===== config.mk =====
export PLATFORM = asap7
export DESIGN_NAME = reset_sequencer
export DESIGN_NICKNAME = d
export VERILOG_FILES = /design/src/rtl/reset_seq_pkg.sv /design/src/rtl/reset_sequencer.sv
export SDC_FILE = /design/constraint.sdc
export NUM_CORES = 1
export LEC_CHECK = 0
export BUFFER_PORTS_ARGS = -buffer_cell BUFx3_ASAP7_75t_R
export CORE_UTILIZATION = 58
export CORNER = TC
export DETAILED_ROUTE_END_ITERATION = 10
export PLACE_DENSITY = 0.8
export RECOVER_POWER = 25
export REMOVE_ABC_BUFFERS = 1
export SYNTH_ARGS = -nofsm -noshare
export SYNTH_HDL_FRONTEND = slang
export SYNTH_SLANG_ARGS = --single-unit

===== constraint.sdc =====
# times in ps, capacitances in fF
create_clock -name clk -period 380 [get_ports clk]
set_clock_uncertainty 20 [all_clocks]
set_input_delay 57 -clock clk [delete_from_list [all_inputs] [get_ports clk]]
set_output_delay 57 -clock clk [all_outputs]
set_load 1 [all_outputs]

===== src/rtl/reset_seq_pkg.sv =====
// reset_seq_pkg: shared types and constants for the reset sequencer.
// Holds the FSM state enum, a clog2 helper and default timing values.
package reset_seq_pkg;

    typedef enum logic [1:0] {
        IDLE,
        HOLD,
        WAIT,
        DONE
    } state_t;

    localparam int DEF_DELAY   = 4096;
    localparam int DEF_TIMEOUT = 65536;

    function automatic int clog2(input int v);
        int r;
        r = 0;
        for (int x = v - 1; x > 0; x = x >> 1)
            r++;
        return r;
    endfunction

endpackage


===== src/rtl/reset_sequencer.sv =====
// reset_sequencer: releases CH_NUM reset lines in order after initial_done,
// each after DELAY cycles, optionally gated by ch_ack with a TIMEOUT.
// Ports: clk, rst (sync, active-high), initial_done, soft_req, ch_ack,
//        reset_out (1 = released), seq_done, timeout_err (sticky), cur_ch.
module reset_sequencer
    import reset_seq_pkg::*;
#(
    parameter int CH_NUM  = 4,
    parameter int DELAY   = DEF_DELAY,
    parameter int ACK_EN  = 0,
    parameter int TIMEOUT = DEF_TIMEOUT,
    localparam int HW = (clog2(CH_NUM) < 1) ? 1 : clog2(CH_NUM)
) (
    input  logic              clk,
    input  logic              rst,
    input  logic              initial_done,
    input  logic              soft_req,
    input  logic [CH_NUM-1:0] ch_ack,
    output logic [CH_NUM-1:0] reset_out,
    output logic              seq_done,
    output logic              timeout_err,
    output logic [HW-1:0]     cur_ch
);

    localparam int MAXV = (DELAY > TIMEOUT) ? DELAY : TIMEOUT;
    localparam int CW   = (clog2(MAXV) < 1) ? 1 : clog2(MAXV);

    localparam logic [CW-1:0]     D_LAST  = CW'(DELAY - 1);
    localparam logic [CW-1:0]     T_LAST  = CW'(TIMEOUT - 1);
    localparam logic [HW-1:0]     LAST_CH = HW'(CH_NUM - 1);
    localparam logic [CH_NUM-1:0] ONE     = CH_NUM'(1);

    state_t              state, state_n;
    logic [CW-1:0]       cnt, cnt_n;
    logic [HW-1:0]       cur_n;
    logic [CH_NUM-1:0]   rout_n;
    logic                done_n;
    logic                err_n;
    logic                adv;
    logic                ack_cur;

    // Mask-based select avoids out-of-range indexing for odd CH_NUM.
    assign ack_cur = |(ch_ack & (ONE << cur_ch));

    always_ff @(posedge clk) begin
        if (rst) begin
            state       <= IDLE;
            cnt         <= '0;
            cur_ch      <= '0;
            reset_out   <= '0;
            seq_done    <= 1'b0;
            timeout_err <= 1'b0;
        end else begin
            state       <= state_n;
            cnt         <= cnt_n;
            cur_ch      <= cur_n;
            reset_out   <= rout_n;
            seq_done    <= done_n;
            timeout_err <= err_n;
        end
    end

    always_comb begin
        state_n = state;
        cnt_n   = cnt;
        cur_n   = cur_ch;
        rout_n  = reset_out;
        done_n  = seq_done;
        err_n   = timeout_err;
        adv     = 1'b0;

        if (!initial_done) begin
            // Abort: everything back to reset, error flag kept.
            state_n = IDLE;
            cnt_n   = '0;
            cur_n   = '0;
            rout_n  = '0;
            done_n  = 1'b0;
        end else begin
            unique case (state)
                IDLE: begin
                    state_n = HOLD;
                end
                HOLD: begin
                    if (cnt == D_LAST) begin
                        rout_n = reset_out | (ONE << cur_ch);
                        cnt_n  = '0;
                        if (ACK_EN != 0)
                            state_n = WAIT;
                        else
                            adv = 1'b1;
                    end else begin
                        cnt_n = cnt + CW'(1);
                    end
                end
                WAIT: begin
                    if (ack_cur) begin
                        adv = 1'b1;
                    end else if (cnt == T_LAST) begin
                        err_n = 1'b1;
                        adv   = 1'b1;
                    end else begin
                        cnt_n = cnt + CW'(1);
                    end
                end
                DONE: begin
                    if (soft_req) begin
                        state_n = HOLD;
                        cnt_n   = '0;
                        cur_n   = '0;
                        rout_n  = '0;
                        done_n  = 1'b0;
                    end
                end
                default: state_n = IDLE;
            endcase

            // Step to the next channel, or finish after the last one.
            if (adv) begin
                cnt_n = '0;
                if (cur_ch == LAST_CH) begin
                    state_n = DONE;
                    done_n  = 1'b1;
                end else begin
                    cur_n   = cur_ch + HW'(1);
                    state_n = HOLD;
                end
            end
        end
    end

endmodule


==> results of run 1 <==
Yosys cell counts:
library cell,n
OR3x1,17
AND3x2,2
NOR2x1,5
OR2x2,6
OA31x2,1
BUFx3,2
AO21x1,5
OA211x2,9
BUFx2,3
OR5x1,1
AND4x1,3
XNOR2x2,3
OAI21x1,9
BUFx6f,2
OR4x1,4
AOI21x1,7
NAND2x2,1
AND2x2,5
NAND2x1,8
OAI22x1,2
OA21x2,8
AND5x1,1
AND3x1,10
INVx1,23
DFFHQNx1,26
critical path, stage by stage, from the launching register on:
cell,delay [ps]
DFFHQNx1,71
OR5x1,56
OR3x1,36
OR4x1,64
AND3x2,37
AND3x2,37
OA211x2,47
flip-flops by register name, indices dropped and copies added, names as in the netlist:
| register | flops |
|---|---|
| cnt | 16 |
| timeout_err | 1 |
| seq_done | 1 |
| reset_out | 4 |
| cur_ch | 2 |
| state | 2 |
metal layers:
layer  global-route usage [%]  wire [um]  vias to the layer above
M6                          0          0                        0
M3                       15.2        177                       72
M2                       16.0        133                      790
M1                          -          -                      606
M4                       2.34         25                       18
M5                       2.21         13                        0
M7                          0          0                        -
kinds of logic (layout without fill, tap and decap cells):
family / after synthesis / count (layout) / share of synthesized area (%)
XOR/XNOR: 3 / 3 / 2.38
AO/OA/AOI/OAI: 41 / 41 / 23.2
buffers and inverters: 30 / 53 / 8.38
AND/OR/NAND/NOR: 63 / 63 / 28.5
flip-flops: 26 / 26 / 37.5
path summary, 6_finish.rpt:
check,startpoint,to,slack [ps],depth (start not counted)
setup / recovery,cnt[0]$_SDFFE_PP0P_,cnt[6]$_SDFFE_PP0P_,10,6
hold / removal,rst,timeout_err$_SDFFE_PP0P_,3,3
setup reg to reg,cnt[0]$_SDFFE_PP0P_,cnt[6]$_SDFFE_PP0P_,10,6
hold reg to reg,seq_done$_SDFF_PP0_,seq_done$_SDFF_PP0_,33,1
power groups by stage:
stage                     Sequential, mW  Combinational [mW]  Clock [mW]
after global routing              0.0809              0.0113      0.0401
after global placement            0.0847             0.00822           0
after floorplan                   0.0846             0.00559           0
after CTS                         0.0809             0.00854      0.0380
after detailed placement          0.0847             0.00834           0
final                             0.0809              0.0108      0.0372
cell type report:
class                           count  area [um^2]
Clock buffer                        4        0.335
Timing Repair Buffer               26         2.27
Inverter                           23         1.01
Tap cell                           42         1.22
Fill cell                         176         9.72
Sequential cell                    26         7.58
Multi-Input combinational cell    107         10.9
stage by stage:
| step | power [mW] | setup slack, ps | TNS [ps] |
|---|---|---|---|
| 2_1_floorplan | 0.0902 | -6.70 | -20.6 |
| 3_3_place_gp | 0.0929 | 13.6 | 0 |
| 3_5_place_dp | 0.0930 | 4.00 | 0 |
| 4_1_cts | 0.127 | 0.0552 | 0 |
| 5_1_grt | 0.132 | 2.16 | 0 |
| 6_report | 0.129 | 10.3 | 0 |
layout by cell type, fill, tap and decap left out, drive strengths merged:
cell / count
AOI21: 7
AND2: 5
OR2: 6
BUF: 30
AND4: 3
INV: 23
OAI22: 2
OR3: 17
AO21: 5
OA21: 8
NOR2: 5
DFFHQN: 26
OA31: 1
OA211: 9
OR5: 1
AND3: 12
NAND2: 9
XNOR2: 3
AND5: 1
OR4: 4
OAI21: 9
timing repair:
item / 4_1_cts / 5_1_grt
hold endpoints to repair: 1 / 0
endpoints found under the setup margin: 0 / 6
hold buffers: 1 / 0
setup buffers: 0 / 7
==> metrics.cfg, run 1 <==
[grt]
grt_pass1_vias = 1360
grt_usage_pct = 7.33
grt_pass1_wl_um = 577
grt_max_degree = 20
grt_overflow = 0

[floorplan]
start_util_pct = 61.1
fp-row-count = 21
core_um2 = 33.1
die_h_um = 7.90
die_w_um = 7.90
dieArea_um2 = 62.4
ios = 16

[run_status]
status = complete, no violations

[pwr]
p_sw_uw = 30.2
power_density_nw_per_um2 = 5520
swShare_pct = 23.5
power_frac_seq_pct = 62.8
internal_power_uw = 98.6
peakVddDrop_mv = 4.93
p_clk_share_pct = 28.9
leakagePower_nw = 22.3
pwr-share-comb_pct = 8.4

[placement]
place_area_um2 = 22.3
gp_congestion = 0.487
dp_hpwl_um = 253
port-buffer-count = 15
placed_cells = 216

[timing]
fmax_ghz = 2.70
grt_setup_unrepaired = no
timing.hold.ws_ps = 2.59
worstMarginPinSlew_ps = 79.3
finalSetupViolations = 0
hold_viol_final = 0
slew_headroom_pct = 75.2
layout_min_cycle_time_ps = 370
period_share_pct = 97.3
drv_slew = 0

[clocking]
clk_latency_ps = 52
clkTransAtPathRegs_ps = 44
cts_made_buffers = 3
cts_sinks = 26
cts_resized = 0
htree_levels = 1
cts_tree = built
root_buffer = BUFx2
cts_buffer_depth = 2

[drt]
first_pass_iters = 4
drc = 0
drtAntennaViolNets = 0
initialDrtViolationCount = 25
wire_per_inst_um = 1.54
drt-total-wl_um = 350
via_per_inst = 6.52
num_vias = 1486

[synthesis]
synthCells = 163
syn_area_per_cell_um2 = 0.124
ys.warnings.count = 1
synth_top_cell_by_area = DFFHQNx1
syn_area_um2 = 20.2
synth_top_area_share_pct = 37.5
synth.distinct_cells = 25
ys_seq_elements = 26
ys_top_cells_by_area = DFFHQNx1 38%, OR3x1 7.4%, OA211x2 5.2%
yosysSeqAreaShare_pct = 37.5

[final_layout]
finalNonFillerCells = 228
fin_util_pct = 70.6
nets = 195
syn2layout_area_growth_pct = 15.6
fin_area_um2 = 23.3
final_layout_size_suffix_gt1_share_pct = 34.9
antenna_cells = 0

[critical_path]
worstSetupPathType = register to register
startpoint_type = register
arrival_ps = 402
worstSetupEndpointType = register
critPathRequiredTime_ps = 412
worst-path-max-fanout = 14

[job]
max_cap_viol_count = 0

[hold_path]
min_path_type = primary input to register

Power figures use the tool's default switching activity.
==> run 2, diff against run 1 <==
--- a/config.mk
+++ b/config.mk
@@ -6,6 +6,7 @@
 export NUM_CORES = 1
 export LEC_CHECK = 0
 export BUFFER_PORTS_ARGS = -buffer_cell BUFx3_ASAP7_75t_R
+export CORE_ASPECT_RATIO = 1.1
 export CORE_UTILIZATION = 58
 export CORNER = TC
 export DETAILED_ROUTE_END_ITERATION = 10
==> run 2 against run 1 <==
  * Final cell count unchanged
  * Count of clock-buffer cells in the layout decreased by 1
  * Die area about the same
  * Worst setup slack improved by 2.1 ps
  * Wire length down 9.1%
  * Global-route usage shrank 0.65 points
  * Sequential power about the same
  * Register-to-register slack gained 2 ps
  * Sequential cell count unchanged
  * Combinational power shrank 19%
  * Largest cell class unchanged
==> metrics.cfg, run 2 (synthesized netlist as in run 1, its figures left out) <==
[critical_path]
path_common_cell = AND3x2
startpoint_type = register
arrival_ps = 398
worstSetupPathType = register to register
worstSetupEndpointType = register
path_cells = OR5x1 -> OR3x1 -> OR4x1 -> BUFx3 -> AND3x2 -> AND3x2 -> OA211x2
crit_buf_inv = 1
slowest_stage = OR5x1
worst-path-max-fanout = 14
critPathRequiredTime_ps = 410
cpLargestDelayFamily = simple AND/OR/NAND/NOR gates
max_stage_delay_ps = 61

[timing]
grt_setup_unrepaired = no
drv_slew = 0
finalSetupViolations = 0
fmax_ghz = 2.72
layout_min_cycle_time_ps = 368
worstMarginPinSlew_ps = 87.5
slew_headroom_pct = 72.7
hold_viol_final = 0
period_share_pct = 96.7
setup_tns_ps = 0

[grt]
use_m3_pct = 12.9
grt_overflow = 0
use_m2_pct = 15.2
grt_pass1_wl_um = 553
grt_max_degree = 20
gr-usage-m4_pct = 1.51
busiest_layer = M2
grt_pass1_vias = 1364
grt_usage_pct = 6.69

[clocking]
clkTransAtPathRegs_ps = 40
cts_buffer_depth = 2
cts_sinks = 26
htree_levels = 1
cts_tree = built
clk_latency_ps = 49
root_buffer = BUFx2
cts_made_buffers = 3

[placement]
place_area_um2 = 22.7
gp_congestion = 0.489
dp_hpwl_um = 258
port-buffer-count = 15

[pwr]
leakagePower_nw = 22.2
peakVddDrop_mv = 3.24
power_density_nw_per_um2 = 5210

[drt]
drc = 0
initialDrtViolationCount = 28
wire_per_inst_um = 1.39
first_pass_iters = 3
drt-total-wl_um = 318
drtAntennaViolNets = 0
via_per_inst = 6.25
num_vias = 1424

[final_layout]
syn2layout_area_growth_pct = 14.3
fin_area_um2 = 23.1
reg_top3 = cnt x16, reset_out x4
largest_reg_flops = 16
seq_area_um2 = 7.58
n_fill_cell = 186
final_layout_size_suffix_gt1_share_pct = 34.2
layout.cells.most_common_list = 26 x DFFHQNx1, 23 x INVx1, 17 x OR3x1, 17 x BUFx3, 11 x BUFx2
layout_commonest_cell = DFFHQNx1
regMostFlops = cnt
nets = 194
multi_input_area_um2 = 10.9
antenna_cells = 0

[floorplan]
core_um2 = 33.0
dieArea_um2 = 62.4
fp-row-count = 22
die_w_um = 7.63
ios = 16
die_h_um = 8.19
start_util_pct = 61.1

[hold_path]
min_path_type = primary input to register

[job]
max_cap_viol_count = 0

[run_status]
status = complete, no violations

==> run 2: cell count changes in the layout (fill, tap and decap cells not counted) <==
cell    previous run  this run
BUFx3             16        17
BUFx4f             1         0
BUFx6f             2         0
==> run 2: routing by layer <==
metal  wire length [um]  vias up  share of wire (%)
M7                    0        -                  0
M6                    0        0                  0
M5                   14        0                4.4
M4                   18       15                5.7
M3                  159       60                 50
M2                  126      746                 40
M1                    -      603                  -
==> run 2: final cells by class <==
class                           count  area share [%]
Multi-Input combinational cell    107            47.3
Sequential cell                    26            32.8
Timing Repair Buffer               25            8.97
Tap cell                           44            5.56
Inverter                           23            4.36
Clock buffer                        3           0.948
==> run 2: where the power goes <==
part	leakage [nW]	switching [mW]	internal (mW)
Clock	0.205	0.0223	0.00830
Combinational	16.3	0.00510	0.00363
Sequential	5.69	0.000413	0.0804
Total	22.2	0.0278	0.0923
==> run 2: worst paths after layout <==
kind	slack [ps]	to	cells past startpoint	startpoint
hold reg to reg	32	seq_done$_SDFF_PP0_	1	seq_done$_SDFF_PP0_
setup reg to reg	12	cnt[6]$_SDFFE_PP0P_	7	cnt[0]$_SDFFE_PP0P_
hold / removal	5	timeout_err$_SDFFE_PP0P_	3	rst
setup / recovery	12	cnt[6]$_SDFFE_PP0P_	7	cnt[0]$_SDFFE_PP0P_
==> run 2: worst register-to-register path: cells and delay by family (launching register included) <==
kind	cells	stage delay, ps
AOI/OAI and AO/OA	1	48
buffers and inverters	1	29
DFF	1	60
and+or+nand+nor	5	212
==> run 2: through the flow <==
stage          hold WS [ps]  util [%]  setup WS (ps)  instances  total power [mW]
2_1_floorplan          31.1         -          -6.70        156            0.0902
3_3_place_gp           32.5      68.8           17.2        222            0.0930
3_5_place_dp           32.9      68.8           9.04        222            0.0931
4_1_cts                3.95      69.6           8.07        226             0.121
5_1_grt                3.55      69.9           3.90        228             0.123
6_report               5.11      69.9           12.4        228             0.120
==> run 2: timing repair <==
| item | 4_1_cts | 5_1_grt |
|---|---|---|
| resized for setup | 0 | 0 |
| hold endpoints to repair | 1 | 0 |
| setup endpoints to repair | 0 | 5 |
| hold buffers | 1 | 0 |
| setup buffers | 0 | 2 |
==> run 3, diff against run 2 <==
--- a/config.mk
+++ b/config.mk
@@ -5,12 +5,13 @@
 export SDC_FILE = /design/constraint.sdc
 export NUM_CORES = 1
 export LEC_CHECK = 0
+export ABC_AREA = 1
 export BUFFER_PORTS_ARGS = -buffer_cell BUFx3_ASAP7_75t_R
 export CORE_ASPECT_RATIO = 1.1
-export CORE_UTILIZATION = 58
+export CORE_UTILIZATION = 60
 export CORNER = TC
 export DETAILED_ROUTE_END_ITERATION = 10
-export PLACE_DENSITY = 0.8
+export PLACE_DENSITY = 0.81
 export RECOVER_POWER = 25
 export REMOVE_ABC_BUFFERS = 1
 export SYNTH_ARGS = -nofsm -noshare
==> run 3 against run 2 <==
  * Clock power up 17%
  * Synthesized cell count increased by 44%
  * Global-route usage grew 0.59 points
==> metrics.cfg, run 3 <==
[synthesis]
syn_area_um2 = 28.9
syn_area_per_cell_um2 = 0.123
synth_top_area_share_pct = 26.2
synthCells = 234
yosysSeqAreaShare_pct = 26.2
synth_common_cells = 36 x INVx1, 32 x AOI21x1, 32 x NAND2x1
ys_top_cells_by_area = DFFHQNx1 26%, AOI21x1 13%, OAI21x1 10%
ys_seq_elements = 26
synth_top_cell_by_area = DFFHQNx1
synth.distinct_cells = 28
yosysMostFrequentCell = INVx1
async_flop_share_pct = 0
ys.flop_type = DFFHQNx1
ys.warnings.count = 1

[timing]
hold_viol_final = 0
drv_slew = 0
setup_tns_ps = 0
finalSetupViolations = 0
fin_ws_ps = 34.2
grt_setup_unrepaired = no
timing.hold.ws_ps = 10.0
worstMarginPinSlew_ps = 114
layout_min_cycle_time_ps = 346
period_share_pct = 91.0
slew_headroom_pct = 64.4
fmax_ghz = 2.89

[clocking]
cts_tree = built
hold_buffers = 1
cts_resized = 0
htree_levels = 1
cts_made_buffers = 3
clkTransAtPathRegs_ps = 48
cts_sinks = 26
cts_buffer_depth = 2
clk_latency_ps = 53
post-cts-setup-buffers = 0
root_buffer = BUFx2

[final_layout]
antenna_cells = 0
regMostFlops = cnt
multi_input_area_um2 = 18.6
largest_reg_flops = 16
reg_top3 = cnt x16, reset_out x4
layout_commonest_cell = INVx1
final_layout_size_suffix_gt1_share_pct = 20.2
seq_area_um2 = 7.58
layout.cells.most_common_list = 37 x INVx1, 32 x NAND2x1, 32 x AOI21x1
n_fill_cell = 290
nets = 261
syn2layout_area_growth_pct = 8.53

[drt]
first_pass_iters = 3
via_per_inst = 6.07
num_vias = 1845
drc = 0
initialDrtViolationCount = 9
drt-total-wl_um = 441
wire_per_inst_um = 1.45
drtAntennaViolNets = 0

[floorplan]
die_w_um = 8.62
dieArea_um2 = 79.9
ios = 16
start_util_pct = 62.5
die_h_um = 9.28
fp-row-count = 26
core_um2 = 46.2

[grt]
use_m2_pct = 16.1
use_m3_pct = 15.4
grt_max_degree = 17
grt_overflow = 0
gr-usage-m4_pct = 1.52
grt_pass1_vias = 1792
grt_usage_pct = 7.28
busiest_layer = M2
grt_pass1_wl_um = 767

[critical_path]
crit_end = cnt[11]$_SDFFE_PP0P_
rr_startpoint = cnt[0]$_SDFFE_PP0P_
startpoint_type = register
ff2ff_path_depth = 8
r2r_setup_slack_ps = 34
r2r-end = cnt[11]$_SDFFE_PP0P_
worstSetupEndpointType = register
crit_path_start = cnt[0]$_SDFFE_PP0P_
critPathRequiredTime_ps = 397
arrival_ps = 363
worstSetupPathType = register to register
worst-path-max-fanout = 16

[pwr]
fin_total_pwr_uw = 128
power_density_nw_per_um2 = 4070
peakVddDrop_mv = 1.35
leakagePower_nw = 27.2

[placement]
place_ws_ps = 45.2
port-buffer-count = 15
gp_congestion = 0.528
dp_hpwl_um = 337

[run_status]
status = complete, no violations

[hold_path]
min_path_type = primary input to register
hold_depth = 3

[job]
max_cap_viol_count = 0

## run 3: cell types whose count changed after synthesis, sizes merged, moves of 7 or more
cell and change:
NAND2 +27, OAI21 +17, AND3 -11, OR3 -15, OA211 -9, AOI21 +25
XOR2 +7, NOR2 +27, NAND3 +10, INV +15
## run 3: metrics by stage
stage	instances	area (um^2)	util, %
after floorplan	227	27.8	-
after global placement	299	31.1	67.2
after detailed placement	299	31.1	67.2
after CTS	304	31.5	68.0
after global routing	304	31.3	67.8
final	304	31.3	67.8
## run 3: layout make-up
cell class	count	share of cell area [%]
timing repair buffer	21	5.49
inverter	38	5.35
clock buffer	3	0.698
clock inverter	1	0.233
multi-input combinational	163	59.2
sequential	26	24.2
tap	52	4.84
## run 3: worst min path at each step
stage | startpoint | endpoint | slack [ps]
after floorplan | reset_out[0]$_SDFFE_PP0P_ | reset_out[0]$_SDFFE_PP0P_ | 32
final | soft_req | seq_done$_SDFF_PP0_ | 10
after detailed placement | reset_out[0]$_SDFFE_PP0P_ | reset_out[0]$_SDFFE_PP0P_ | 34
after global routing | soft_req | seq_done$_SDFF_PP0_ | 8
after CTS | soft_req | seq_done$_SDFF_PP0_ | 8
after global placement | reset_out[0]$_SDFFE_PP0P_ | reset_out[0]$_SDFFE_PP0P_ | 33
## run 3: cells by family after synthesis
family          after synthesis  share of synthesized area, %
flops                        26                          26.2
simple gates                 88                          33.2
xor+xnor                      8                          4.44
buf+inv                      45                          9.49
compound gates               67                          26.7
## run 3: metal layers
layer	up-vias	wire, um	share of wire [%]
M3	64	225	51
M6	0	0	0
M4	7	19	4.3
M7	-	0	0
M2	997	190	43
M5	0	6	1.4
M1	777	-	-
## run 3: worst max-delay path, cell delays in order, from the launching register on
cell	delay [ps]
DFFHQNx1	75
NOR2x2	29
NAND2x2	30
NOR2x2	24
NAND2x2	28
NOR2x2	26
NOR2x2	23
NAND3x2	43
AOI21x1	24
## run 3: where the power goes
part	internal, mW	leakage, nW	switching [mW]
Clock	0.00940	0.281	0.0265
Combinational	0.00359	21.2	0.00731
Sequential	0.0804	5.69	0.000430
Total	0.0934	27.2	0.0342
